`src/rtl/mem_access_if.sv`:
```
// Data-memory port of the memory-access stage: one request channel plus
// a single-beat load response channel.
interface mem_access_if;
  logic        dmem_req;
  logic        dmem_we;
  logic [31:0] dmem_addr;
  logic [31:0] dmem_wdata;
  logic [3:0]  dmem_wstrb;
  logic        dmem_ready;
  logic        dmem_rvalid;
  logic [31:0] dmem_rdata;

  modport master (
    output dmem_req, dmem_we, dmem_addr, dmem_wdata, dmem_wstrb,
    input  dmem_ready, dmem_rvalid, dmem_rdata
  );

  modport slave (
    input  dmem_req, dmem_we, dmem_addr, dmem_wdata, dmem_wstrb,
    output dmem_ready, dmem_rvalid, dmem_rdata
  );
endinterface

```
`src/rtl/mem_access.sv`:
```
// Memory-access stage: runs one load/store over the data-memory port with
// lane steering, load extension and alignment checks; non-memory ops pass through.
module mem_access (
  input  logic        clk,
  input  logic        rstn,
  input  logic        start,
  input  logic        mem_read_enabled,
  input  logic        mem_write_enabled,
  input  logic [2:0]  funct3,
  input  logic [31:0] addr,
  input  logic [31:0] store_data,
  input  logic        reg_write_enabled,
  input  logic [4:0]  reg_write_dest,
  mem_access_if.master dmem,
  output logic        busy,
  output logic        done,
  output logic [31:0] wb_data,
  output logic        wb_enabled,
  output logic [4:0]  wb_dest,
  output logic        fault
);

  typedef enum logic [1:0] {IDLE, REQ, WAIT, DONE} state_t;

  state_t      state, state_d;
  logic        is_load, is_load_d;
  logic [2:0]  f3, f3_d;
  logic [1:0]  addr_lo, addr_lo_d;
  logic        reg_we, reg_we_d;

  logic        req_d, we_d;
  logic [31:0] dmem_addr_d, wdata_d;
  logic [3:0]  wstrb_d;
  logic        busy_d, done_d, wb_en_d, fault_d;
  logic [31:0] wb_data_d;
  logic [4:0]  wb_dest_d;

  logic        start_fault;
  logic [31:0] steer_wdata;
  logic [3:0]  steer_wstrb;
  logic [31:0] load_value;
  logic [7:0]  load_byte;
  logic [15:0] load_half;

  // Alignment and encoding checks work on the live inputs since they decide the IDLE exit.
  always_comb begin
    start_fault = 1'b0;
    if (mem_read_enabled && mem_write_enabled) begin
      start_fault = 1'b1;
    end else if (mem_read_enabled || mem_write_enabled) begin
      if (mem_read_enabled && (funct3 == 3'b011 || funct3[2:1] == 2'b11))
        start_fault = 1'b1;
      if (mem_write_enabled && (funct3[2] || funct3[1:0] == 2'b11))
        start_fault = 1'b1;
      if (funct3[1:0] == 2'b01 && addr[0])
        start_fault = 1'b1;
      if (funct3[1:0] == 2'b10 && addr[1:0] != 2'b00)
        start_fault = 1'b1;
    end
  end

  always_comb begin
    case (funct3[1:0])
      2'b00: begin
        steer_wdata = {4{store_data[7:0]}};
        steer_wstrb = 4'b0001 << addr[1:0];
      end
      2'b01: begin
        steer_wdata = {2{store_data[15:0]}};
        steer_wstrb = 4'b0011 << {addr[1], 1'b0};
      end
      default: begin
        steer_wdata = store_data;
        steer_wstrb = 4'b1111;
      end
    endcase
  end

  always_comb begin
    load_byte = dmem.dmem_rdata[{addr_lo, 3'b000} +: 8];
    load_half = dmem.dmem_rdata[{addr_lo[1], 4'b0000} +: 16];
    case (f3)
      3'b000:  load_value = {{24{load_byte[7]}}, load_byte};
      3'b001:  load_value = {{16{load_half[15]}}, load_half};
      3'b100:  load_value = {24'h0, load_byte};
      3'b101:  load_value = {16'h0, load_half};
      default: load_value = dmem.dmem_rdata;
    endcase
  end

  // NOTE: every signal gets its hold value first so no path through the case infers a latch.
  always_comb begin
    state_d     = state;
    is_load_d   = is_load;
    f3_d        = f3;
    addr_lo_d   = addr_lo;
    reg_we_d    = reg_we;
    req_d       = dmem.dmem_req;
    we_d        = dmem.dmem_we;
    dmem_addr_d = dmem.dmem_addr;
    wdata_d     = dmem.dmem_wdata;
    wstrb_d     = dmem.dmem_wstrb;
    busy_d      = busy;
    done_d      = 1'b0;
    wb_data_d   = wb_data;
    wb_en_d     = wb_enabled;
    wb_dest_d   = wb_dest;
    fault_d     = fault;

    case (state)
      IDLE: begin
        if (start) begin
          busy_d    = 1'b1;
          is_load_d = mem_read_enabled;
          f3_d      = funct3;
          addr_lo_d = addr[1:0];
          reg_we_d  = reg_write_enabled;
          wb_dest_d = reg_write_dest;
          wb_en_d   = 1'b0;
          fault_d   = 1'b0;
          wb_data_d = 32'h0;
          if (start_fault) begin
            state_d = DONE;
            done_d  = 1'b1;
            fault_d = 1'b1;
          end else if (!mem_read_enabled && !mem_write_enabled) begin
            state_d   = DONE;
            done_d    = 1'b1;
            wb_data_d = addr;
            wb_en_d   = reg_write_enabled;
          end else begin
            state_d     = REQ;
            req_d       = 1'b1;
            we_d        = mem_write_enabled;
            dmem_addr_d = {addr[31:2], 2'b00};
            wdata_d     = mem_write_enabled ? steer_wdata : 32'h0;
            wstrb_d     = mem_write_enabled ? steer_wstrb : 4'b0000;
          end
        end
      end
      REQ: begin
        if (dmem.dmem_ready) begin
          req_d = 1'b0;
          if (is_load) begin
            state_d = WAIT;
          end else begin
            state_d = DONE;
            done_d  = 1'b1;
          end
        end
      end
      WAIT: begin
        if (dmem.dmem_rvalid) begin
          state_d   = DONE;
          done_d    = 1'b1;
          wb_data_d = load_value;
          wb_en_d   = reg_we;
        end
      end
      DONE: begin
        state_d = IDLE;
        busy_d  = 1'b0;
        wb_en_d = 1'b0;
      end
      default: state_d = IDLE;
    endcase
  end

  // NOTE: registers use non-blocking assignment so every flop samples pre-edge values.
  always_ff @(posedge clk) begin
    if (!rstn) begin
      state           <= IDLE;
      is_load         <= 1'b0;
      f3              <= 3'b000;
      addr_lo         <= 2'b00;
      reg_we          <= 1'b0;
      dmem.dmem_req   <= 1'b0;
      dmem.dmem_we    <= 1'b0;
      dmem.dmem_addr  <= 32'h0;
      dmem.dmem_wdata <= 32'h0;
      dmem.dmem_wstrb <= 4'b0000;
      busy            <= 1'b0;
      done            <= 1'b0;
      wb_data         <= 32'h0;
      wb_enabled      <= 1'b0;
      wb_dest         <= 5'd0;
      fault           <= 1'b0;
    end else begin
      state           <= state_d;
      is_load         <= is_load_d;
      f3              <= f3_d;
      addr_lo         <= addr_lo_d;
      reg_we          <= reg_we_d;
      dmem.dmem_req   <= req_d;
      dmem.dmem_we    <= we_d;
      dmem.dmem_addr  <= dmem_addr_d;
      dmem.dmem_wdata <= wdata_d;
      dmem.dmem_wstrb <= wstrb_d;
      busy            <= busy_d;
      done            <= done_d;
      wb_data         <= wb_data_d;
      wb_enabled      <= wb_en_d;
      wb_dest         <= wb_dest_d;
      fault           <= fault_d;
    end
  end

endmodule
```
`src/flat_wrapper.sv`:
```
// flat-port wrapper written by rule: the top's interface ports become plain ports
module mem_access_flat 
  (clk, rstn, start, mem_read_enabled, mem_write_enabled, funct3, addr, store_data, reg_write_enabled, reg_write_dest, busy, done, wb_data, wb_enabled, wb_dest, fault, dmem_dmem_req, dmem_dmem_we, dmem_dmem_addr, dmem_dmem_wdata, dmem_dmem_wstrb, dmem_dmem_ready, dmem_dmem_rvalid, dmem_dmem_rdata);
  mem_access_if dmem_i ();
  input  logic clk;
  input  logic rstn;
  input  logic start;
  input  logic mem_read_enabled;
  input  logic mem_write_enabled;
  input  logic [2:0] funct3;
  input  logic [31:0] addr;
  input  logic [31:0] store_data;
  input  logic reg_write_enabled;
  input  logic [4:0] reg_write_dest;
  output logic busy;
  output logic done;
  output logic [31:0] wb_data;
  output logic wb_enabled;
  output logic [4:0] wb_dest;
  output logic fault;
  output wire logic [$bits(dmem_i.dmem_req)-1:0] dmem_dmem_req;
  output wire logic [$bits(dmem_i.dmem_we)-1:0] dmem_dmem_we;
  output wire logic [$bits(dmem_i.dmem_addr)-1:0] dmem_dmem_addr;
  output wire logic [$bits(dmem_i.dmem_wdata)-1:0] dmem_dmem_wdata;
  output wire logic [$bits(dmem_i.dmem_wstrb)-1:0] dmem_dmem_wstrb;
  input wire logic [$bits(dmem_i.dmem_ready)-1:0] dmem_dmem_ready;
  input wire logic [$bits(dmem_i.dmem_rvalid)-1:0] dmem_dmem_rvalid;
  input wire logic [$bits(dmem_i.dmem_rdata)-1:0] dmem_dmem_rdata;
  assign dmem_dmem_req = dmem_i.dmem_req;
  assign dmem_dmem_we = dmem_i.dmem_we;
  assign dmem_dmem_addr = dmem_i.dmem_addr;
  assign dmem_dmem_wdata = dmem_i.dmem_wdata;
  assign dmem_dmem_wstrb = dmem_i.dmem_wstrb;
  assign dmem_i.dmem_ready = dmem_dmem_ready;
  assign dmem_i.dmem_rvalid = dmem_dmem_rvalid;
  assign dmem_i.dmem_rdata = dmem_dmem_rdata;
  mem_access u_core (.clk(clk), .rstn(rstn), .start(start), .mem_read_enabled(mem_read_enabled), .mem_write_enabled(mem_write_enabled), .funct3(funct3), .addr(addr), .store_data(store_data), .reg_write_enabled(reg_write_enabled), .reg_write_dest(reg_write_dest), .dmem(dmem_i), .busy(busy), .done(done), .wb_data(wb_data), .wb_enabled(wb_enabled), .wb_dest(wb_dest), .fault(fault));
endmodule
```
`config.mk`:
```
export PLATFORM = ihp-sg13g2
export DESIGN_NAME = mem_access_flat
export DESIGN_NICKNAME = d
export VERILOG_FILES = /design/src/rtl/mem_access_if.sv /design/src/rtl/mem_access.sv /design/src/flat_wrapper.sv
export SDC_FILE = /design/constraint.sdc
export NUM_CORES = 1
export LEC_CHECK = 0
export ABC_CLOCK_PERIOD_IN_PS = 2700
export BUFFER_PORTS_ARGS = -buffer_cell sg13g2_buf_2
export CAP_MARGIN = 40
export CORE_ASPECT_RATIO = 1.1
export CORE_MARGIN = 20
export CORE_UTILIZATION = 58
export CTS_BUF_LIST = sg13g2_buf_4
export CTS_CLUSTER_DIAMETER = 200
export DETAILED_ROUTE_END_ITERATION = 7
export PLACE_DENSITY_LB_ADDON = 0.1
export SETUP_SLACK_MARGIN = 0.5
export SYNTH_ARGS = -nofsm -noshare
export SYNTH_HDL_FRONTEND = slang
export SYNTH_SLANG_ARGS = --single-unit
```
`constraint.sdc`:
```
create_clock -name clk -period 2.7 [get_ports clk]
set_input_delay 0.81 -clock clk [delete_from_list [all_inputs] [get_ports clk]]
set_output_delay 0.81 -clock clk [all_outputs]
set_load 0.1 [all_outputs]
```
`ihp-sg13g2_excerpts/config.mk`:
```
# From ihp-sg13g2/config.mk (excerpt)
# A value set with ?= is a default, which the design's own settings replace.
export DONT_USE_CELLS += \
sg13g2_lgcp_1 \
sg13g2_sighold \
sg13g2_slgcp_1 \
sg13g2_dfrbp_2
export CORE_MARGIN ?= 17.5
export PLACE_DENSITY ?= 0.65
export MIN_ROUTING_LAYER    ?= Metal2
export MAX_ROUTING_LAYER    ?= Metal5
```
`ihp-sg13g2_excerpts/tech.lef`:
```
# From ihp-sg13g2/lef/sg13g2_tech.lef (excerpt)
LAYER Metal1
  TYPE ROUTING ;
  DIRECTION HORIZONTAL ;
  PITCH 0.42 ;
  WIDTH 0.16 ;
END Metal1
LAYER Metal2
  TYPE ROUTING ;
  DIRECTION VERTICAL ;
  PITCH 0.48 ;
  WIDTH 0.20 ;
END Metal2
LAYER Metal3
  TYPE ROUTING ;
  DIRECTION HORIZONTAL ;
  PITCH 0.42 ;
  WIDTH 0.20 ;
END Metal3
LAYER Metal4
  TYPE ROUTING ;
  DIRECTION VERTICAL ;
  PITCH 0.48 ;
  WIDTH 0.20 ;
END Metal4
LAYER Metal5
  TYPE ROUTING ;
  DIRECTION HORIZONTAL ;
  PITCH 0.42 ;
  WIDTH 0.20 ;
END Metal5
# From ihp-sg13g2/lef/sg13g2_stdcell.lef (excerpt)
SITE CoreSite
  CLASS CORE ;
  SIZE 0.48 BY 3.78 ;
END CoreSite
```
`ihp-sg13g2_excerpts/setRC.tcl`:
```
# From ihp-sg13g2/setRC.tcl (excerpt)
# kohm/um and pF/um, for estimates until the routed wires are extracted.
set_layer_rc -layer Metal2 -resistance 2.53519E-03 -capacitance 1.69121E-04
set_layer_rc -layer Metal3 -resistance 1.54329E-03 -capacitance 1.82832E-04
set_layer_rc -layer Metal4 -resistance 6.31424E-04 -capacitance 1.66454E-04
set_layer_rc -layer Metal5 -resistance 6.84051E-04 -capacitance 8.57431E-05
set_wire_rc -signal -resistance 2.07259E-03 -capacitance 1.73072E-04
set_wire_rc -clock -resistance 2.48603E-03 -capacitance 1.44812E-04
```
`ihp-sg13g2_excerpts/cells.lib`:
```
/* An excerpt, not the whole library; the values are those that the flow read. It holds, for a
   selection of cell families, the type with the most instances after synthesis of run 1. It also
   covers part of the worst setup path after layout of run 1. Some of that path's arcs have their
   delay table, with only the index points near the path's slews and loads. Further tables are
   examples, with their first few index points only. Everything else is left out. */
/* ihp-sg13g2/lib/sg13g2_stdcell_typ_1p20V_25C.lib */
library (sg13g2_stdcell_typ_1p20V_25C) {
  delay_model : table_lookup;
  capacitive_load_unit (1,pf);
  leakage_power_unit : "1pW";
  time_unit : "1ns";
  voltage_unit : "1V";
  input_threshold_pct_fall : 50;
  input_threshold_pct_rise : 50;
  nom_temperature : 25;
  nom_voltage : 1.2;
  output_threshold_pct_fall : 50;
  output_threshold_pct_rise : 50;
  slew_lower_threshold_pct_fall : 20;
  slew_lower_threshold_pct_rise : 20;
  slew_upper_threshold_pct_fall : 80;
  slew_upper_threshold_pct_rise : 80;
  operating_conditions (sg13g2_stdcell_typ_1p20V_25C) {
    process : 1;
    temperature : 25;
    voltage : 1.2;
  }
  lu_table_template (TIMING_DELAY_7x7ds1) {
    variable_1 : input_net_transition;
    variable_2 : total_output_net_capacitance;
  }
  power_lut_template (passive_POWER_7x1ds1) {
    variable_1 : input_transition_time;
  }
  cell (sg13g2_a21oi_1) {
    area : 9.072;
    cell_leakage_power : 114.477;
    pin (Y) {
      direction : "output";
      function : "!((A1*A2)+B1)";
      max_capacitance : 0.3;
      timing () {
        related_pin : "A1";
        timing_sense : negative_unate;
        timing_type : combinational;
        cell_rise (TIMING_DELAY_7x7ds1) {
          index_1 ("0.0186, 0.0966, 0.174");
          index_2 ("0.001, 0.0234, 0.039");
          values ( \
            "0.0469102, 0.178703, 0.268736", \
            "0.0726478, 0.211162, 0.301619", \
            "0.0867366, 0.238452, 0.33006" \
          );
        }
      }
    }
    pin (A1) {
      direction : "input";
      capacitance : 0.00301392;
    }
    pin (A2) {
      direction : "input";
      capacitance : 0.00304949;
    }
    pin (B1) {
      direction : "input";
      capacitance : 0.00287829;
    }
  }
  cell (sg13g2_and4_1) {
    area : 14.5152;
    pin (X) {
      direction : "output";
      function : "(A*B*C*D)";
      max_capacitance : 0.3;
      timing () {
        related_pin : "B";
        timing_sense : positive_unate;
        timing_type : combinational;
        cell_rise (TIMING_DELAY_7x7ds1) {
          index_1 ("0.0186, 0.0966");
          index_2 ("0.039, 0.0648, 0.108");
          values ( \
            "0.255763, 0.328406, 0.44857", \
            "0.285983, 0.35858, 0.478557" \
          );
        }
      }
    }
    pin (A) {
      direction : "input";
      capacitance : 0.00236977;
    }
    pin (B) {
      direction : "input";
      capacitance : 0.00249579;
    }
    pin (C) {
      direction : "input";
      capacitance : 0.00249119;
    }
    pin (D) {
      direction : "input";
      capacitance : 0.00249915;
    }
  }
  cell (sg13g2_buf_1) {
    area : 7.2576;
    cell_leakage_power : 110.317;
    pin (X) {
      direction : "output";
      function : "A";
      max_capacitance : 0.3;
      timing () {
        related_pin : "A";
        timing_sense : positive_unate;
        timing_type : combinational;
        cell_rise (TIMING_DELAY_7x7ds1) {
          index_1 ("0.0966, 0.174");
          index_2 ("0.001, 0.0234, 0.039");
          values ( \
            "0.0829743, 0.149228, 0.192875", \
            "0.103788, 0.170779, 0.214343" \
          );
        }
      }
    }
    pin (A) {
      direction : "input";
      capacitance : 0.00226339;
    }
  }
  cell (sg13g2_buf_2) {
    area : 9.072;
    pin (X) {
      direction : "output";
      function : "A";
      max_capacitance : 0.6;
      timing () {
        related_pin : "A";
        timing_sense : positive_unate;
        timing_type : combinational;
        cell_rise (TIMING_DELAY_7x7ds1) {
          index_1 ("0.0186, 0.0966, 0.174, 0.3294");
          index_2 ("0.001, 0.0468, 0.078");
          values ( \
            "0.0560683, 0.126202, 0.169967", \
            "0.0935084, 0.164723, 0.20844", \
            "0.117733, 0.190429, 0.234213", \
            "0.152792, 0.229717, 0.272788" \
          );
        }
      }
    }
    pin (A) {
      direction : "input";
      capacitance : 0.00261926;
    }
  }
  cell (sg13g2_dfrbpq_1) {
    area : 48.9888;
    cell_leakage_power : 510.516;
    pin (Q) {
      direction : "output";
      function : "IQ";
      max_capacitance : 0.3;
    }
    pin (CLK) {
      direction : "input";
      capacitance : 0.00276968;
      internal_power () {
        rise_power (passive_POWER_7x1ds1) {
          index_1 ("0.0186, 0.0966, 0.174");
          values ( \
            "0.0110468, 0.0106605, 0.0106869" \
          );
        }
      }
    }
    pin (D) {
      direction : "input";
      capacitance : 0.00141962;
    }
    pin (RESET_B) {
      direction : "input";
      capacitance : 0.00508666;
    }
    ff (IQ,IQN) {
      clear : "RESET_B'";
      clocked_on : "CLK";
      next_state : "D";
    }
  }
  cell (sg13g2_nand2_1) {
    area : 7.2576;
    cell_leakage_power : 81.2456;
    pin (Y) {
      direction : "output";
      function : "!(A*B)";
      max_capacitance : 0.3;
    }
    pin (A) {
      direction : "input";
      capacitance : 0.00288593;
    }
    pin (B) {
      direction : "input";
      capacitance : 0.00297812;
    }
  }
  cell (sg13g2_nand2_2) {
    area : 10.8864;
    pin (Y) {
      direction : "output";
      function : "!(A*B)";
      max_capacitance : 0.6;
      timing () {
        related_pin : "B";
        timing_sense : negative_unate;
        timing_type : combinational;
        cell_fall (TIMING_DELAY_7x7ds1) {
          index_1 ("0.0186, 0.0966, 0.174, 0.3294");
          index_2 ("0.001, 0.0468");
          values ( \
            "0.0335398, 0.133185", \
            "0.0573555, 0.170153", \
            "0.0707263, 0.201703", \
            "0.0874377, 0.253501" \
          );
        }
      }
    }
    pin (A) {
      direction : "input";
      capacitance : 0.00559162;
    }
    pin (B) {
      direction : "input";
      capacitance : 0.00571313;
    }
  }
  cell (sg13g2_nor2b_2) {
    area : 12.7008;
    pin (Y) {
      direction : "output";
      function : "!(A+!B_N)";
      max_capacitance : 0.6;
      timing () {
        related_pin : "B_N";
        timing_sense : positive_unate;
        timing_type : combinational;
        cell_rise (TIMING_DELAY_7x7ds1) {
          index_1 ("0.0186, 0.0966, 0.174, 0.3294");
          index_2 ("0.001, 0.0468");
          values ( \
            "0.0785573, 0.213982", \
            "0.116584, 0.252127", \
            "0.14183, 0.278166", \
            "0.178896, 0.316831" \
          );
        }
      }
    }
    pin (A) {
      direction : "input";
      capacitance : 0.00567165;
    }
    pin (B_N) {
      direction : "input";
      capacitance : 0.00268047;
    }
  }
  cell (sg13g2_o21ai_1) {
    area : 9.072;
    cell_leakage_power : 126.64;
    pin (Y) {
      direction : "output";
      function : "!((A1+A2)*B1)";
      max_capacitance : 0.3;
    }
    pin (A1) {
      direction : "input";
      capacitance : 0.00337155;
    }
    pin (A2) {
      direction : "input";
      capacitance : 0.0033406;
    }
    pin (B1) {
      direction : "input";
      capacitance : 0.00320963;
    }
  }
}
```
* Word-level counts from Yosys, hierarchy flattened
Cells that the tools add are included.
W data, S select, Z words.
** Word-level totals
- Register bits after elaboration :: 118
- Bits of input ports :: 112
- Logic and storage cells :: 107
- Output and inout bits :: 111
** Cells by class
- Mux-type cells :: 43
- Equal/unequal tests :: 16
- Reductions and logical operators :: 26
- Shift-type cells :: 4
- Bitwise operators :: 2
** Operators with widths (number)
- $mux W32 :: 5
- $pmux W32 S2 :: 2
- $pmux W32 S4 :: 1
- $shiftx A32 B6 Y16 :: 1
- $shiftx A32 B6 Y8 :: 1
- $mux W1 :: 23
- $eq A2 B2 Y1 const B :: 5
- $mux W2 :: 5
- $ne A2 B2 Y1 const B :: 5
- $reduce_and A3 Y1 :: 3
- $pmux W2 S4 :: 1
- $pmux W4 S2 :: 1
- $reduce_bool A2 Y1 :: 4
- $eq A3 B3 Y1 const B :: 2
- $logic_and A1 B1 Y1 :: 6
- $pmux W1 S3 :: 2
- $reduce_and A5 Y1 :: 1
- $eq A2 B1 Y1 const B :: 2
- $logic_not A2 Y1 :: 2
- $mux W4 :: 1
- $pmux W1 S2 :: 2
- $reduce_and A2 Y1 :: 2
- $reduce_and A4 Y1 :: 1
- $shl A1 B2 Y4 const A :: 1
- 8 further kinds :: 12

* Longest topological paths before layout
Gate-level depths: netlist of run 1.
- Depth after elaboration :: 12
- Depth in mapped cells :: 9
- Gate-level depth less buffers :: 5

* Least setup slack after synthesis of run 1
No wires, ideal clock.
- Path kind :: input -> register
- Start :: input funct3[0]
- End :: register, netlist name u_core.dmem.dmem_addr[11]
- Arrival :: 1.686 ns
- Cell stages on the path :: 9
- Setup slack :: 0.889 ns
- Setup time :: 0.125 ns
- Data required time :: 2.575 ns
- Path buffers :: 4
- Cell sequence :: or2_1 > buf_4 > a22oi_1 > and4_1 > buf_8 > buf_16 > buf_16 > nand2_2 > a21oi_2
** Between the ends
- Longest elaborated chain between the ends :: 11
- Elaborated cells between the ends (all ways) :: 18
- Classes of those cells :: eq/ne: 4; mux: 6; bitwise: 1; reduce/logical: 7
** Ends and longest elaborated chain
- start: declaration :: RTL line flat_wrapper.sv:10 : input logic [2:0] funct3;
- $eq A3 B2 Y1 :: RTL line mem_access.sv:51 : if (mem_read_enabled && (funct3 == 3'b011 || funct3[2:1] == 2'b11))
- $logic_or A1 B1 Y1 :: RTL line mem_access.sv:51
- $logic_and A1 B1 Y1 :: RTL line mem_access.sv:51
- $mux W1 :: RTL line mem_access.sv:51
- $mux W1 :: RTL line mem_access.sv:53 : if (mem_write_enabled && (funct3[2] || funct3[1:0] == 2'b11))
- $mux W1 :: RTL line mem_access.sv:55 : if (funct3[1:0] == 2'b01 && addr[0])
- $mux W1 (*) :: RTL line mem_access.sv:57 : if (funct3[1:0] == 2'b10 && addr[1:0] != 2'b00)
- $mux W1 (*) :: RTL line mem_access.sv:50 : end else if (mem_read_enabled || mem_write_enabled) begin
- $mux W1 (*) :: RTL line mem_access.sv:48 : if (mem_read_enabled && mem_write_enabled) begin
- $not A1 Y1 (no source line) (*)
- $reduce_and A4 Y1 (no source line) (*)
Every way passes the cells marked *; elsewhere a longest branch is shown, timed or not.
A chain may end at the register's enable or synchronous reset.

* Final worst setup path of run 1
- Start :: input start
- End :: register, netlist name u_core.dmem.dmem_addr[21]
** Between the ends
- Longest elaborated chain between the ends :: 1
** Ends and longest elaborated chain
- start: declaration :: RTL line flat_wrapper.sv:7 : input logic start;
- $reduce_and A4 Y1 (no source line)
No other way between the ends.

* Cells and area after synthesis of run 1, for the excerpt's cell types
** Instances and area
- nand2_1 :: number 131, total area 950.7 µm²
- dfrbpq_1 :: number 118, total area 5780.7 µm²
- a21oi_1 :: number 113, total area 1025.1 µm²
- o21ai_1 :: number 46, total area 417.3 µm²
- buf_1 :: number 39, total area 283.0 µm²
- nand2_2 :: number 29, total area 315.7 µm²
- buf_2 :: number 13, total area 117.9 µm²
- and4_1 :: number 3, total area 43.5 µm²
- nor2b_2 :: number 2, total area 25.4 µm²
- other types (26) :: number 269, total area 3038.1 µm²
- all cells :: number 763, total area 11997.6 µm²

* Slew, load and delay along the final worst setup path of run 1
With extracted wires. A load is pins plus wire; the timer also models wire resistance, so a delay can differ from the table's value at that load.
** Launch
- Path kind :: input -> register
- Arrival at the input port :: 0.8100 ns
** Arc by arc
- buf_2 :: arc A to X, transitions rise to rise, input wire delay 0.0001 ns, slew at the input 0.0002 ns, output load 0.0121 pF, arc delay 0.0642 ns
- nor2b_1 :: arc B_N to Y, transitions rise to rise, input wire delay 0.0000 ns, slew at the input 0.0346 ns, output load 0.0143 pF, arc delay 0.1566 ns
- nor2b_2 :: arc B_N to Y, transitions rise to rise, input wire delay 0.0002 ns, slew at the input 0.1359 ns, output load 0.0238 pF, arc delay 0.1971 ns
- buf_1 :: arc A to X, transitions rise to rise, input wire delay 0.0002 ns, slew at the input 0.1244 ns, output load 0.0191 pF, arc delay 0.1442 ns
- and4_1 :: arc B to X, transitions rise to rise, input wire delay 0.0001 ns, slew at the input 0.0865 ns, output load 0.0395 pF, arc delay 0.2830 ns
- buf_2 :: arc A to X, transitions rise to rise, input wire delay 0.0004 ns, slew at the input 0.1749 ns, output load 0.0584 pF, arc delay 0.2059 ns
- buf_2 :: arc A to X, transitions rise to rise, input wire delay 0.0021 ns, slew at the input 0.1261 ns, output load 0.0568 pF, arc delay 0.1882 ns
- nand2_2 :: arc B to Y, transitions rise to fall, input wire delay 0.0008 ns, slew at the input 0.1227 ns, output load 0.0062 pF, arc delay 0.0752 ns
- a21oi_1 :: arc A1 to Y, transitions fall to rise, input wire delay 0.0001 ns, slew at the input 0.0410 ns, output load 0.0026 pF, arc delay 0.0638 ns
** End of the path
- Arrival :: 2.1922 ns
- Data required time :: 2.9506 ns
- Setup slack :: 0.7584 ns

==> results.md, run 1 <==
- Run status: finished with violations
- Failing checks: fanout limit
- Setup CP Type: primary input to flip-flop
- Layout cell share with drive strength beyond 1: 0.266
- Top Ports: 223
- Fin crit period: 1.94 ns
- Worst r2r dst: u_core.wb_data[26]
- Antenna cells: 0
- CTS tree: done
- Rows: 39
- Logic pwr share: 0.168
- Hold_buf cts: 0
- CP endpoint kind: flip-flop
- Synth top area cells: dfrbpq_1, a21oi_1, nand2_1
- RSZ-0062 raised after global routing: false
- Routability cong.: 0.584
- Peak VDD IR: 7.42 mV
- Layout Skew: 0.0112 ns
- Setup Fix Bufs, Post-CTS: 0
- Worst skew pair latency: 0.38 ns
- Die outline height: 191 um
- Switching Share: 0.242
- Post-Syn Area: 0.0120 mm2
- Core ar.: 0.0202 mm2
- Tap cells: 0
- Post-synth top flop: dfrbpq_1
- DIE AREA: 0.0338 mm2
- Tot GR Track Use: 0.121
- Fin Hold WS: 0.285 ns
- Sw power: 1.07 mW
- Hold WC Path Type: flip-flop to flip-flop
- Most common cell in the synthesized netlist: nand2_1
- Fill cell count: 1030
- Cells after Synth: 763
- Highest Clock Rate: 515 MHz
- First-pass detailed-route iteration total: 4
- Synth cell count leaders: nand2_1, dfrbpq_1, a21oi_1, a21o_1, o21ai_1
- Post-DRT Antenna Nets: 0
- Vias per inst: 5.63
- H-tree Lvls: 5
- Initial core utilization: 0.595
- Final Hold Fails: 0
- First-pass GRT wire length: 46.0 mm
- CTS max path bufs: 3
- Data arrival, critical path: 2.19 ns
- Num CTS Buffers: 49
- DR vias: 6621
- Reg power frac: 0.566
- Setup crit end: u_core.dmem.dmem_addr[21]
- Die Wd: 177 um
- Metal4 WL: 1.08 mm
- Clock network fraction of total power: 0.266
- Final setup fails: 0
- Distinct cells, synth: 35
- FF-to-FF Start: u_core.state[1]
- Cells on worst reg2reg path: 7
- Clock sink count: 118
- IO buf count: 220
- Fin crit share: 0.719
- Internal power: 3.35 mW
- Max-fanout violation count: 1
- Multi-input logic area: 0.00535 mm2
- DRC violations left: 0
- Largest net degree at the start of global routing: 17
- Register bit total from synthesis: 118
- Root Buffer: buf_4
- Crit. Startpoint: start
- Slew HR: 0.823
- Max-slew violations: 0
- Worst-margin pin slew: 0.443 ns
- Final setup TNS: 0 ns
- CP required: 2.95 ns
- Yosys warns: 1
- Clk pin slew, worst setup/hold paths: 0.03 ns
- FF+latch area: 0.00578 mm2
- Max Cap Violations: 0
- Layout area overhead: 28.8%
- Starting DRT DRC Count: 438
- Post-Syn Area per Cell: 15.7 um2
- Routed wire length: 30.7 mm
- R2r setup slk: 1.04 ns
- Vias in the first global route: 6615
- Initial antenna violation count: 0
- Critical path startpoint category: primary input
- Synth area leader: dfrbpq_1
- Yosys top cell area share: 0.482
- Post-CTS sizing: 0
- Congestion Overflow GR: 0
- Metal3 WL: 13.2 mm
- Uppermost routed layer: Metal5
- Fin nets: 1280
- Sequential area share after synthesis: 0.482
- Leak pwr: 359 nW
- Metal2 wire length: 16.4 mm
- DP HPWL: 25.0 mm
- WL per Instance: 26.1 um
- Max FO, Critical Path: 8
- Pwr dens: 286 mW/mm2
[area by class of cell]
cell class,instances,share of cell area
Clock buffer,49,0.0460
Clock inverter,10,0.00352
Inverter,13,0.00470
Multi-Input combinational cell,562,0.346
Sequential cell,118,0.374
Tie cell,120,0.0564
Timing Repair Buffer,304,0.169
[cell usage in the layout, fill, tap and decap left out, drive strengths merged]
cell,instances
and3,2
nand3b,5
mux2,5
nor3,5
tiehi,118
a21oi,117
and4,3
mux4,1
nor2b,39
buf,353
nand2,160
tielo,2
nand3,33
nand2b,10
or3,3
nand4,2
nor2,25
o21ai,46
a21o,46
or2,5
a221oi,16
and2,11
a22oi,28
inv,23
dfrbpq,118
[state kept, by name, summed over array words and instances (netlist names)]
signal                  flops
u_core.dmem.dmem_wdata     32
u_core.wb_data             32
u_core.dmem.dmem_addr      30
u_core.wb_dest              5
u_core.dmem.dmem_wstrb      4
u_core.f3                   3
u_core.addr_lo              2
u_core.state                2
u_core.busy                 1
u_core.dmem.dmem_req        1
u_core.dmem.dmem_we         1
u_core.done                 1
u_core.fault                1
u_core.is_load              1
u_core.reg_we               1
u_core.wb_enabled           1
[layer usage]
layer,track usage,up-vias
Metal2,0.316,2999
Metal3,0.182,184
Metal4,0.00161,6
Metal5,0,-
Metal1,-,3432
[how the worst min path moves through the flow]
stage                     cells after the start               start            endpoint
after floorplan                               2       u_core.reg_we       u_core.reg_we
after global placement                        2  u_core.wb_data[30]  u_core.wb_data[30]
after detailed placement                      2  u_core.wb_data[31]  u_core.wb_data[31]
after CTS                                     2  u_core.wb_data[31]  u_core.wb_data[31]
after global routing                          2  u_core.wb_data[28]  u_core.wb_data[28]
final                                         2  u_core.wb_data[31]  u_core.wb_data[31]
[worst max-delay path: stages]
cell	delay [ns]
buf_2	0.06
nor2b_1	0.16
nor2b_2	0.20
buf_1	0.14
and4_1	0.28
buf_2	0.21
buf_2	0.19
nand2_2	0.08
a21oi_1	0.06
[power by group through the flow]
| stage | logic, mW | registers (mW) | clock network [mW] |
|---|---|---|---|
| 5_1_grt | 0.796 | 2.50 | 1.27 |
| 6_report | 0.745 | 2.50 | 1.18 |
| 3_3_place_gp | 0.728 | 2.52 | 0 |
| 3_5_place_dp | 0.734 | 2.53 | 0 |
| 2_1_floorplan | 0.304 | 2.75 | 0 |
| 4_1_cts | 0.738 | 2.50 | 1.18 |
[through the flow]
| step | util | worst slack, ns | power, mW | cells | area, um2 |
|---|---|---|---|---|---|
| 2_1_floorplan | - | 0.889 | 3.06 | 881 | 12900 |
| 5_1_grt | 0.766 | 0.685 | 4.57 | 1176 | 15500 |
| 4_1_cts | 0.766 | 0.779 | 4.42 | 1176 | 15500 |
| 3_5_place_dp | 0.728 | 0.399 | 3.26 | 1117 | 14700 |
| 6_report | 0.766 | 0.758 | 4.42 | 1176 | 15500 |
| 3_3_place_gp | 0.728 | 0.462 | 3.25 | 1117 | 14700 |
[kinds of logic (layout without fill, tap and decap cells)]
logic type,Yosys count,in the layout,share of synthesized area
AND/OR/NAND/NOR,303,303,0.216
other,2,120,0.00121
multiplexers,6,6,0.0107
AO/OA/AOI/OAI,253,253,0.218
buffers and inverters,81,376,0.0714
flip-flops,118,118,0.482
Power figures use the tool's default switching activity.
==> run 2: changes to the inputs <==
--- a/config.mk
+++ b/config.mk
@@ -5,12 +5,12 @@
 export SDC_FILE = /design/constraint.sdc
 export NUM_CORES = 1
 export LEC_CHECK = 0
-export ABC_CLOCK_PERIOD_IN_PS = 2700
+export ABC_CLOCK_PERIOD_IN_PS = 2050
 export BUFFER_PORTS_ARGS = -buffer_cell sg13g2_buf_2
 export CAP_MARGIN = 40
 export CORE_ASPECT_RATIO = 1.1
 export CORE_MARGIN = 20
-export CORE_UTILIZATION = 58
+export CORE_UTILIZATION = 54
 export CTS_BUF_LIST = sg13g2_buf_4
 export CTS_CLUSTER_DIAMETER = 200
 export DETAILED_ROUTE_END_ITERATION = 7
==> constraint.sdc (replaced) <==
create_clock -name clk -period 2.05 [get_ports clk]
set_input_delay 0.615 -clock clk [delete_from_list [all_inputs] [get_ports clk]]
set_output_delay 0.615 -clock clk [all_outputs]
set_load 0.1 [all_outputs]
==> run 2 against run 1 <==
  * The run still ends with fanout limit unresolved
  * Via count about the same
  * Largest cell class unchanged
  * Non-clock buffer count up 12
  * Design area up 1.4%
  * Combinational power is 34% higher
  * Register-to-register slack worse by 0.41 ns
  * Count of clock-buffer cells in the layout did not move
  * Sequential share of layout area decreased by 0.51 points
  * Worst setup slack lost 0.22 ns
  * Clock power up 31%
  * Largest power group unchanged
==> results.md, run 2 (synthesis gave the netlist of run 1 again) <==
- WL per Instance: 26.3 um (was 26.1 um)
- Vias in the first global route: 6854 (was 6615)
- Largest net degree at the start of global routing: 17 (unchanged)
- Die outline height: 196 um (was 191 um)
- Root Buffer: buf_4 (unchanged)
- Clk pin slew, worst setup/hold paths: 0.04 ns (was 0.03 ns)
- DP HPWL: 25.7 mm (was 25.0 mm)
- Antenna cells: 0 (unchanged)
- Run status: finished with violations (unchanged)
- Tot Pwr: 5.84 mW (was 4.42 mW)
- Core ar.: 0.0214 mm2 (was 0.0202 mm2)
- Starting DRT DRC Count: 450 (was 438)
- Critical path startpoint category: primary input (unchanged)
- Layout area overhead: 30.6% (was 28.8%)
- Max Cap Violations: 0 (unchanged)
- Final Cell Area: 0.0157 mm2 (was 0.0155 mm2)
- R2r setup slk: 0.63 ns (was 1.04 ns)
- Max FO, Critical Path: 7 (was 8)
- Cells on worst reg2reg path: 8 (was 7)
- Routed wire length: 31.2 mm (was 30.7 mm)
- Congestion Overflow GR: 0 (unchanged)
- Area post-placement: 0.0148 mm2 (was 0.0147 mm2)
- CTS max path bufs: 3 (unchanged)
- First-pass detailed-route iteration total: 4 (unchanged)
- FF-to-FF Start: u_core.addr_lo[1] (was u_core.state[1])
- Tot GR Track Use: 0.115 (was 0.121)
- Leak pwr: 437 nW (was 359 nW)
- Hold Path Sink: u_core.wb_data[18] (was u_core.wb_data[31])
- Setup CP Type: primary input to flip-flop (unchanged)
- Slew HR: 0.867 (was 0.823)
- Final Non-Filler Cells: 1188 (was 1176)
- Hold_buf cts: 0 (unchanged)
- Place WS: -0.0671 ns (was 0.399 ns)
- Final setup TNS: 0 ns (unchanged)
- Final Hold Fails: 0 (unchanged)
- Fin crit period: 1.51 ns
- Data arrival, critical path: 1.76 ns (was 2.19 ns)
- Tap cells: 0 (unchanged)
- Die Wd: 182 um (was 177 um)
- Worst r2r dst: u_core.wb_data[24] (was u_core.wb_data[26])
- Vias per inst: 5.58 (was 5.63)
- Top Ports: 223 (unchanged)
- Fin nets: 1292 (was 1280)
- CP endpoint kind: flip-flop (unchanged)
- Initial antenna violation count: 0 (unchanged)
- DIE AREA: 0.0358 mm2 (was 0.0338 mm2)
- Pwr dens: 373 mW/mm2 (was 286 mW/mm2)
- Worst min-delay path startpoint: u_core.wb_data[18] (was u_core.wb_data[31])
- IO buf count: 220 (unchanged)
- Fill cell count: 1077 (was 1030)
- Fin Hold WS: 0.286 ns (was 0.285 ns)
- Highest Clock Rate: 663 MHz
- Rows: 40 (was 39)
- Layout Skew: 0.0118 ns (was 0.0112 ns)
- Worst skew pair latency: 0.38 ns (about the same)
- Critical path's largest stage delay: 0.18 ns (was 0.28 ns)
- Max-fanout violation count: 1 (unchanged)
- Hold WC Path Type: flip-flop to flip-flop (unchanged)
- H-tree Lvls: 5 (unchanged)
- First-pass GRT wire length: 47.0 mm (was 46.0 mm)
- DRC violations left: 0 (unchanged)
- Failing checks: fanout limit (unchanged)
- Slack of the critical path: 0.542 ns (was 0.758 ns)
- Hold Crit Depth: 2 (unchanged)
- Layout cell share with drive strength beyond 1: 0.276 (was 0.266)
- CP required: 2.30 ns (was 2.95 ns)
- CP cell instances: buf_2 -> or2_1 -> a22oi_1 -> buf_1 -> nand4_1 -> buf_4 -> buf_4 -> buf_1 -> nand2_1 -> a21oi_1 (was buf_2 -> nor2b_1 -> nor2b_2 -> buf_1 -> and4_1 -> buf_2 -> buf_2 -> nand2_2 -> a21oi_1)
- Final setup fails: 0 (unchanged)
- Top Registers: u_core.dmem.dmem_wdata x32, u_core.wb_data x32, u_core.dmem.dmem_addr x30 (unchanged)
- Worst-margin pin slew: 0.333 ns (was 0.443 ns)
- CTS tree: done (unchanged)
- RSZ-0062 raised after global routing: true (was false)
- DR vias: 6624 (was 6621)
- Num CTS Buffers: 49 (unchanged)
- Placed Cells incl. Taps: 1125 (was 1117)
- Max-slew violations: 0 (unchanged)
- Routability cong.: 0.587 (was 0.584)
- Final core occ: 0.732 (was 0.766)
- Slowest-stage cell, CP: nand4_1 (was and4_1)
- Peak VDD IR: 7.52 mV (was 7.42 mV)
- Clock sink count: 118 (unchanged)
- Fin crit share: 0.736
- Initial core utilization: 0.560 (was 0.595)
- Post-DRT Antenna Nets: 0 (unchanged)
- Most common cell after layout, fill and taps aside: buf_2 (unchanged)
- Commonest cells after routing, fill and taps aside: buf_2, nand2_1, dfrbpq_1, tiehi, a21oi_1 (unchanged)
run 2: layout make-up:
type                       instances  area, um2  share of cell area
timing repair buffer             316       2830               0.181
tie                              120        871              0.0556
multi-input combinational        562       5350               0.341
inverter                          13       72.6             0.00463
sequential                       118       5780               0.369
clock inverter                    10       54.4             0.00347
clock buffer                      49        711              0.0454
run 2: what timing repair did:
action,CTS,global route
resized for setup,2,3
setup buffers,1,3
pin swaps,1,1
setup endpoints to repair,8,12
run 2: critical path, delay by kind of cell:
| family | cells | cell delay [ns] |
|---|---|---|
| simple gates | 3 | 0.38 |
| buf+inv | 5 | 0.59 |
| compound gates | 2 | 0.19 |
run 2: report_power, final:
group          internal [mW]  total (mW)  switching, mW
Sequential              3.25        3.29         0.0390
Combinational          0.292        1.00          0.711
Clock                  0.884        1.54          0.657
run 2: metal layers:
layer | wire (um) | part of all wire | track usage | up-vias
Metal2 | 16400 | 0.53 | 0.292 | 2979
Metal1 | - | - | - | 3450
Metal5 | 12 | 0.00038 | 0 | -
Metal3 | 13600 | 0.44 | 0.178 | 189
Metal4 | 1170 | 0.037 | 0.00175 | 6
run 2: how the worst max path moves through the flow:
stage / startpoint / end / slack, ns
2_1_floorplan: funct3[0] / u_core.dmem.dmem_addr[11] / 0.46
3_3_place_gp: funct3[0] / u_core.dmem.dmem_wdata[17] / 0.20
3_5_place_dp: funct3[0] / u_core.dmem.dmem_addr[6] / -0.07
4_1_cts: start / u_core.dmem.dmem_addr[11] / 0.52
5_1_grt: start / u_core.dmem.dmem_addr[6] / 0.49
6_report: funct3[0] / u_core.dmem.dmem_addr[21] / 0.54
==> run 3: changes to the inputs <==
--- a/config.mk
+++ b/config.mk
@@ -5,12 +5,12 @@
 export SDC_FILE = /design/constraint.sdc
 export NUM_CORES = 1
 export LEC_CHECK = 0
-export ABC_CLOCK_PERIOD_IN_PS = 2050
+export ABC_CLOCK_PERIOD_IN_PS = 1230
 export BUFFER_PORTS_ARGS = -buffer_cell sg13g2_buf_2
 export CAP_MARGIN = 40
 export CORE_ASPECT_RATIO = 1.1
 export CORE_MARGIN = 20
-export CORE_UTILIZATION = 54
+export CORE_UTILIZATION = 49
 export CTS_BUF_LIST = sg13g2_buf_4
 export CTS_CLUSTER_DIAMETER = 200
 export DETAILED_ROUTE_END_ITERATION = 7
==> constraint.sdc (replaced) <==
create_clock -name clk -period 1.23 [get_ports clk]
set_input_delay 0.369 -clock clk [delete_from_list [all_inputs] [get_ports clk]]
set_output_delay 0.369 -clock clk [all_outputs]
set_load 0.1 [all_outputs]
==> run 3 against run 2 <==
  * The run now fails in 5_1_grt
  * Synthesized area did not move
  * Synthesized cell count did not move
==> results.md, run 3 <==
- Run status: did not finish (was finished with violations)
- Stopped at: 5_1_grt
- Err: [ERROR DPL-0038] Utilization greater than 100%, impossible to legalize
- Distinct cells, synth: 35 (unchanged)
- Compound-gate portion of the synthesized area: 0.218 (unchanged)
- Worst_ep kind: sequential cell input
- Post-synth top flop: dfrbpq_1 (unchanged)
- Rows: 42 (was 40)
- Simple-Gate Fraction of Synth Area: 0.216 (unchanged)
- Hold_buf cts: 0 (unchanged)
- Xor-xnor portion of the synthesized cell area: 0 (unchanged)
- Synth top area cells: dfrbpq_1, a21oi_1, nand2_1 (unchanged)
- Clock sink count: 118 (unchanged)
- Cells after Synth: 763 (unchanged)
- Routability cong.: 0.588 (was 0.587)
- Die outline height: 204 um (was 196 um)
- Root Buffer: buf_4 (unchanged)
- H-tree Lvls: 5 (unchanged)
- Main combinational cell family by area after synthesis: compound AO/OA/AOI/OAI gates (unchanged)
- Initial core utilization: 0.508 (was 0.560)
- DP HPWL: 26.8 mm (was 25.7 mm)
- Most common cell in the synthesized netlist: nand2_1 (unchanged)
- Yosys top cell area share: 0.482 (unchanged)
- Post-Syn Area per Cell: 15.7 um2 (unchanged)
- Register bit total from synthesis: 118 (unchanged)
- Synth area leader: dfrbpq_1 (unchanged)
- Yosys warns: 1 (unchanged)
- Largest net degree at the start of global routing: 17
- Num CTS Buffers: 49 (unchanged)
- IO buf count: 220 (unchanged)
- GRT repair_timing worst endpoint: u_core.fault$_SDFFE_PN0P_/D
- CTS max path bufs: 3 (unchanged)
- Sequential area share after synthesis: 0.482 (unchanged)
- Post-Syn Area: 0.0120 mm2 (unchanged)
- Synth cell count leaders: nand2_1, dfrbpq_1, a21oi_1, a21o_1, o21ai_1 (unchanged)
- Top Ports: 223 (unchanged)
- Multiplexer area fraction after synthesis: 0.0107 (unchanged)
- Die Wd: 189 um (was 182 um)
==> run 3: kinds of logic after synthesis <==
logic type             after synthesis
and+or+nand+nor                    303
other                                2
DFF                                118
AOI/OAI and AO/OA                  253
muxes                                6
buffers and inverters               81
==> run 3: repair_timing <==
item                                    4_1_cts
setup buffers                                75
endpoints found under the setup margin      227
endpoints found under the hold margin         0
gates resized for setup                     470
pin swaps                                   156
==> run 3: stage by stage <==
step / cells / area, um2 / setup TNS, ns / setup slack [ns] / utilization
after floorplan: 881 / 13300 / -5.88 / -0.111 / -
after global placement: 1186 / 15900 / -13.47 / -0.160 / 0.674
after detailed placement: 1188 / 15900 / -15.74 / -0.195 / 0.674
after CTS: 1322 / 21300 / 0 / 0.0996 / 0.903
==> run 4: changes to the inputs <==
==> config.mk (replaced) <==
export PLATFORM = ihp-sg13g2
export DESIGN_NAME = mem_access_flat
export DESIGN_NICKNAME = d
export VERILOG_FILES = /design/src/rtl/mem_access_if.sv /design/src/rtl/mem_access.sv /design/src/flat_wrapper.sv
export SDC_FILE = /design/constraint.sdc
export NUM_CORES = 1
export LEC_CHECK = 0
export ABC_CLOCK_PERIOD_IN_PS = 1600
export BUFFER_PORTS_ARGS = -buffer_cell sg13g2_buf_2
export CAP_MARGIN = 40
export CORE_MARGIN = 20
export CORE_UTILIZATION = 40
export DETAILED_ROUTE_END_ITERATION = 7
export PLACE_DENSITY_LB_ADDON = 0.15
export SYNTH_ARGS = -nofsm -noshare
export SYNTH_HDL_FRONTEND = slang
export SYNTH_SLANG_ARGS = --single-unit
==> constraint.sdc (replaced) <==
create_clock -name clk -period 1.6 [get_ports clk]
set_input_delay 0.48 -clock clk [delete_from_list [all_inputs] [get_ports clk]]
set_output_delay 0.48 -clock clk [all_outputs]
set_load 0.1 [all_outputs]
==> run 4 against run 3 <==
  * The flow now finishes, with violations (fanout limit)
==> results.md, run 4 (synthesis gave the netlist of run 1 again) <==
- Critical path's largest stage delay: 0.32 ns
- WL per Instance: 27.5 um
- DIE AREA: 0.0455 mm2
- Post-CTS sizing: 0 (was 470)
- CTS max path bufs: 3 (unchanged)
- Die outline height: 213 um (was 204 um)
- First-pass GRT wire length: 49.1 mm
- Max-fanout violation count: 1
- Vias per inst: 5.47
- Slowest-stage cell, CP: nor2b_1
- Worst skew pair latency: 0.37 ns
- Final core occ: 0.572
- FF-to-FF Start: u_core.addr_lo[0]
- Worst path top cell family by delay: simple AND/OR/NAND/NOR gates
- Worst-margin pin slew: 0.326 ns
- Die Wd: 213 um (was 189 um)
- Hold WC Path Type: flip-flop to flip-flop
- DRC violations left: 0
- Peak VDD IR: 12.0 mV
- Routed wire length: 33.1 mm
- Max-slew violations: 0
- CP cell instances: nor2b_1 -> nor2_1 -> a221oi_1 -> a22oi_1 -> a21oi_1
- Fin crit share: 0.841
- Routability cong.: 0.569 (was 0.588)
- Fin crit period: 1.35 ns
- Tap cells: 0
- Initial core utilization: 0.408 (was 0.508)
- Critical path startpoint category: flip-flop
- CP endpoint kind: flip-flop
- Layout area overhead: 40.2%
- Max Cap Violations: 0
- Antenna cells: 0
- RSZ-0062 raised after global routing: false
- Layout Skew: 0.00541 ns
- Vias in the first global route: 6894
- DR vias: 6584
- DP HPWL: 27.3 mm (was 26.8 mm)
- Largest net degree at the start of global routing: 17
- Setup Fix Bufs, Post-CTS: 0 (was 75)
- Hold_buf cts: 0 (unchanged)
- Metal4 WL: 846 um
- Metal2 wire length: 17.6 mm
- Tot Pwr: 9.73 mW
- Final Hold Fails: 0
- First-pass detailed-route iteration total: 5
- Number of buffers and inverters on the critical path: 0
- Setup CP Type: flip-flop to flip-flop
- Rows: 45 (was 42)
- Tot GR Track Use: 0.0971
- Slew HR: 0.870
- Top Registers: u_core.dmem.dmem_wdata x32, u_core.wb_data x32, u_core.dmem.dmem_addr x30
- Commonest cells after routing, fill and taps aside: buf_2, nand2_1, dfrbpq_1, tiehi, a21oi_1
- Highest Clock Rate: 743 MHz
- Most common cell after layout, fill and taps aside: buf_2
- IO buf count: 220 (unchanged)
- Crit. Startpoint: u_core.addr_lo[0]
- Top Ports: 223 (unchanged)
- H-tree Lvls: 5 (unchanged)
- Data arrival, critical path: 1.59 ns
- Metal3 WL: 14.6 mm
- Worst min-delay path startpoint: u_core.wb_data[16]
- Final setup fails: 0
- Clk pin slew, worst setup/hold paths: 0.02 ns
- Fin nets: 1308
- Failing checks: fanout limit
- Core ar.: 0.0294 mm2
- Num CTS Buffers: 49 (unchanged)
- Max FO, Critical Path: 6
- Pwr dens: 578 mW/mm2
- Leak pwr: 885 nW
- Root Buffer: buf_8 (was buf_4)
- CP required: 1.84 ns
- CTS tree: done
- Congestion Overflow GR: 0
- Post-DRT Antenna Nets: 0
- Run status: finished with violations (was did not finish)
- Initial antenna violation count: 0
- Clock sink count: 118 (unchanged)
- Layout cell share with drive strength beyond 1: 0.289
- Starting DRT DRC Count: 262
-- run 4: tightest hold or removal path, delay by kind of cell, from the launching register on --
kind,cells,cell delay [ns]
AND/OR/NAND/NOR,1,0.03
AO/OA/AOI/OAI,1,0.04
flip-flops,1,0.17
-- run 4: power by group --
part           switching [mW]  total (mW)  internal [mW]
Combinational           0.919        1.33          0.409
Sequential             0.0518        4.23           4.18
Clock                    1.19        4.17           2.98
-- run 4: metal layers --
layer / vias to the layer above / global-route usage / part of all wire
Metal4: 0 / 0.000689 / 0.026
Metal2: 2972 / 0.245 / 0.53
Metal5: - / 0 / 0
Metal3: 127 / 0.154 / 0.44
Metal1: 3485 / - / -
-- run 4: worst paths after layout --
check / endpoint / slack, ns / cells past startpoint
min: u_core.wb_data[16] / 0.28 / 2
max reg2reg: u_core.wb_data[5] / 0.25 / 5
max: u_core.wb_data[5] / 0.25 / 5
min reg2reg: u_core.wb_data[16] / 0.28 / 2
-- run 4: cell type report --
type                            instances  area (um2)
Fill cell                            1702       12600
Inverter                               13        72.6
Clock buffer                           49        1500
Timing Repair Buffer                  332        3190
Sequential cell                       118        5780
Tie cell                              120         871
Multi-Input combinational cell        562        5350
Clock inverter                         10        54.4
-- run 4: metrics by stage --
| step | setup slack, ns | setup TNS, ns | cells | hold slack (ns) | area (um2) |
|---|---|---|---|---|---|
| final | 0.255 | 0 | 1204 | 0.279 | 16800 |
| after global placement | 0.0234 | 0 | 1145 | 0.272 | 15300 |
| after floorplan | 0.119 | 0 | 881 | 0.279 | 12900 |
| after detailed placement | -0.0236 | -0.0590 | 1145 | 0.277 | 15300 |
| after global routing | 0.162 | 0 | 1204 | 0.257 | 16800 |
| after CTS | 0.288 | 0 | 1204 | 0.258 | 16800 |
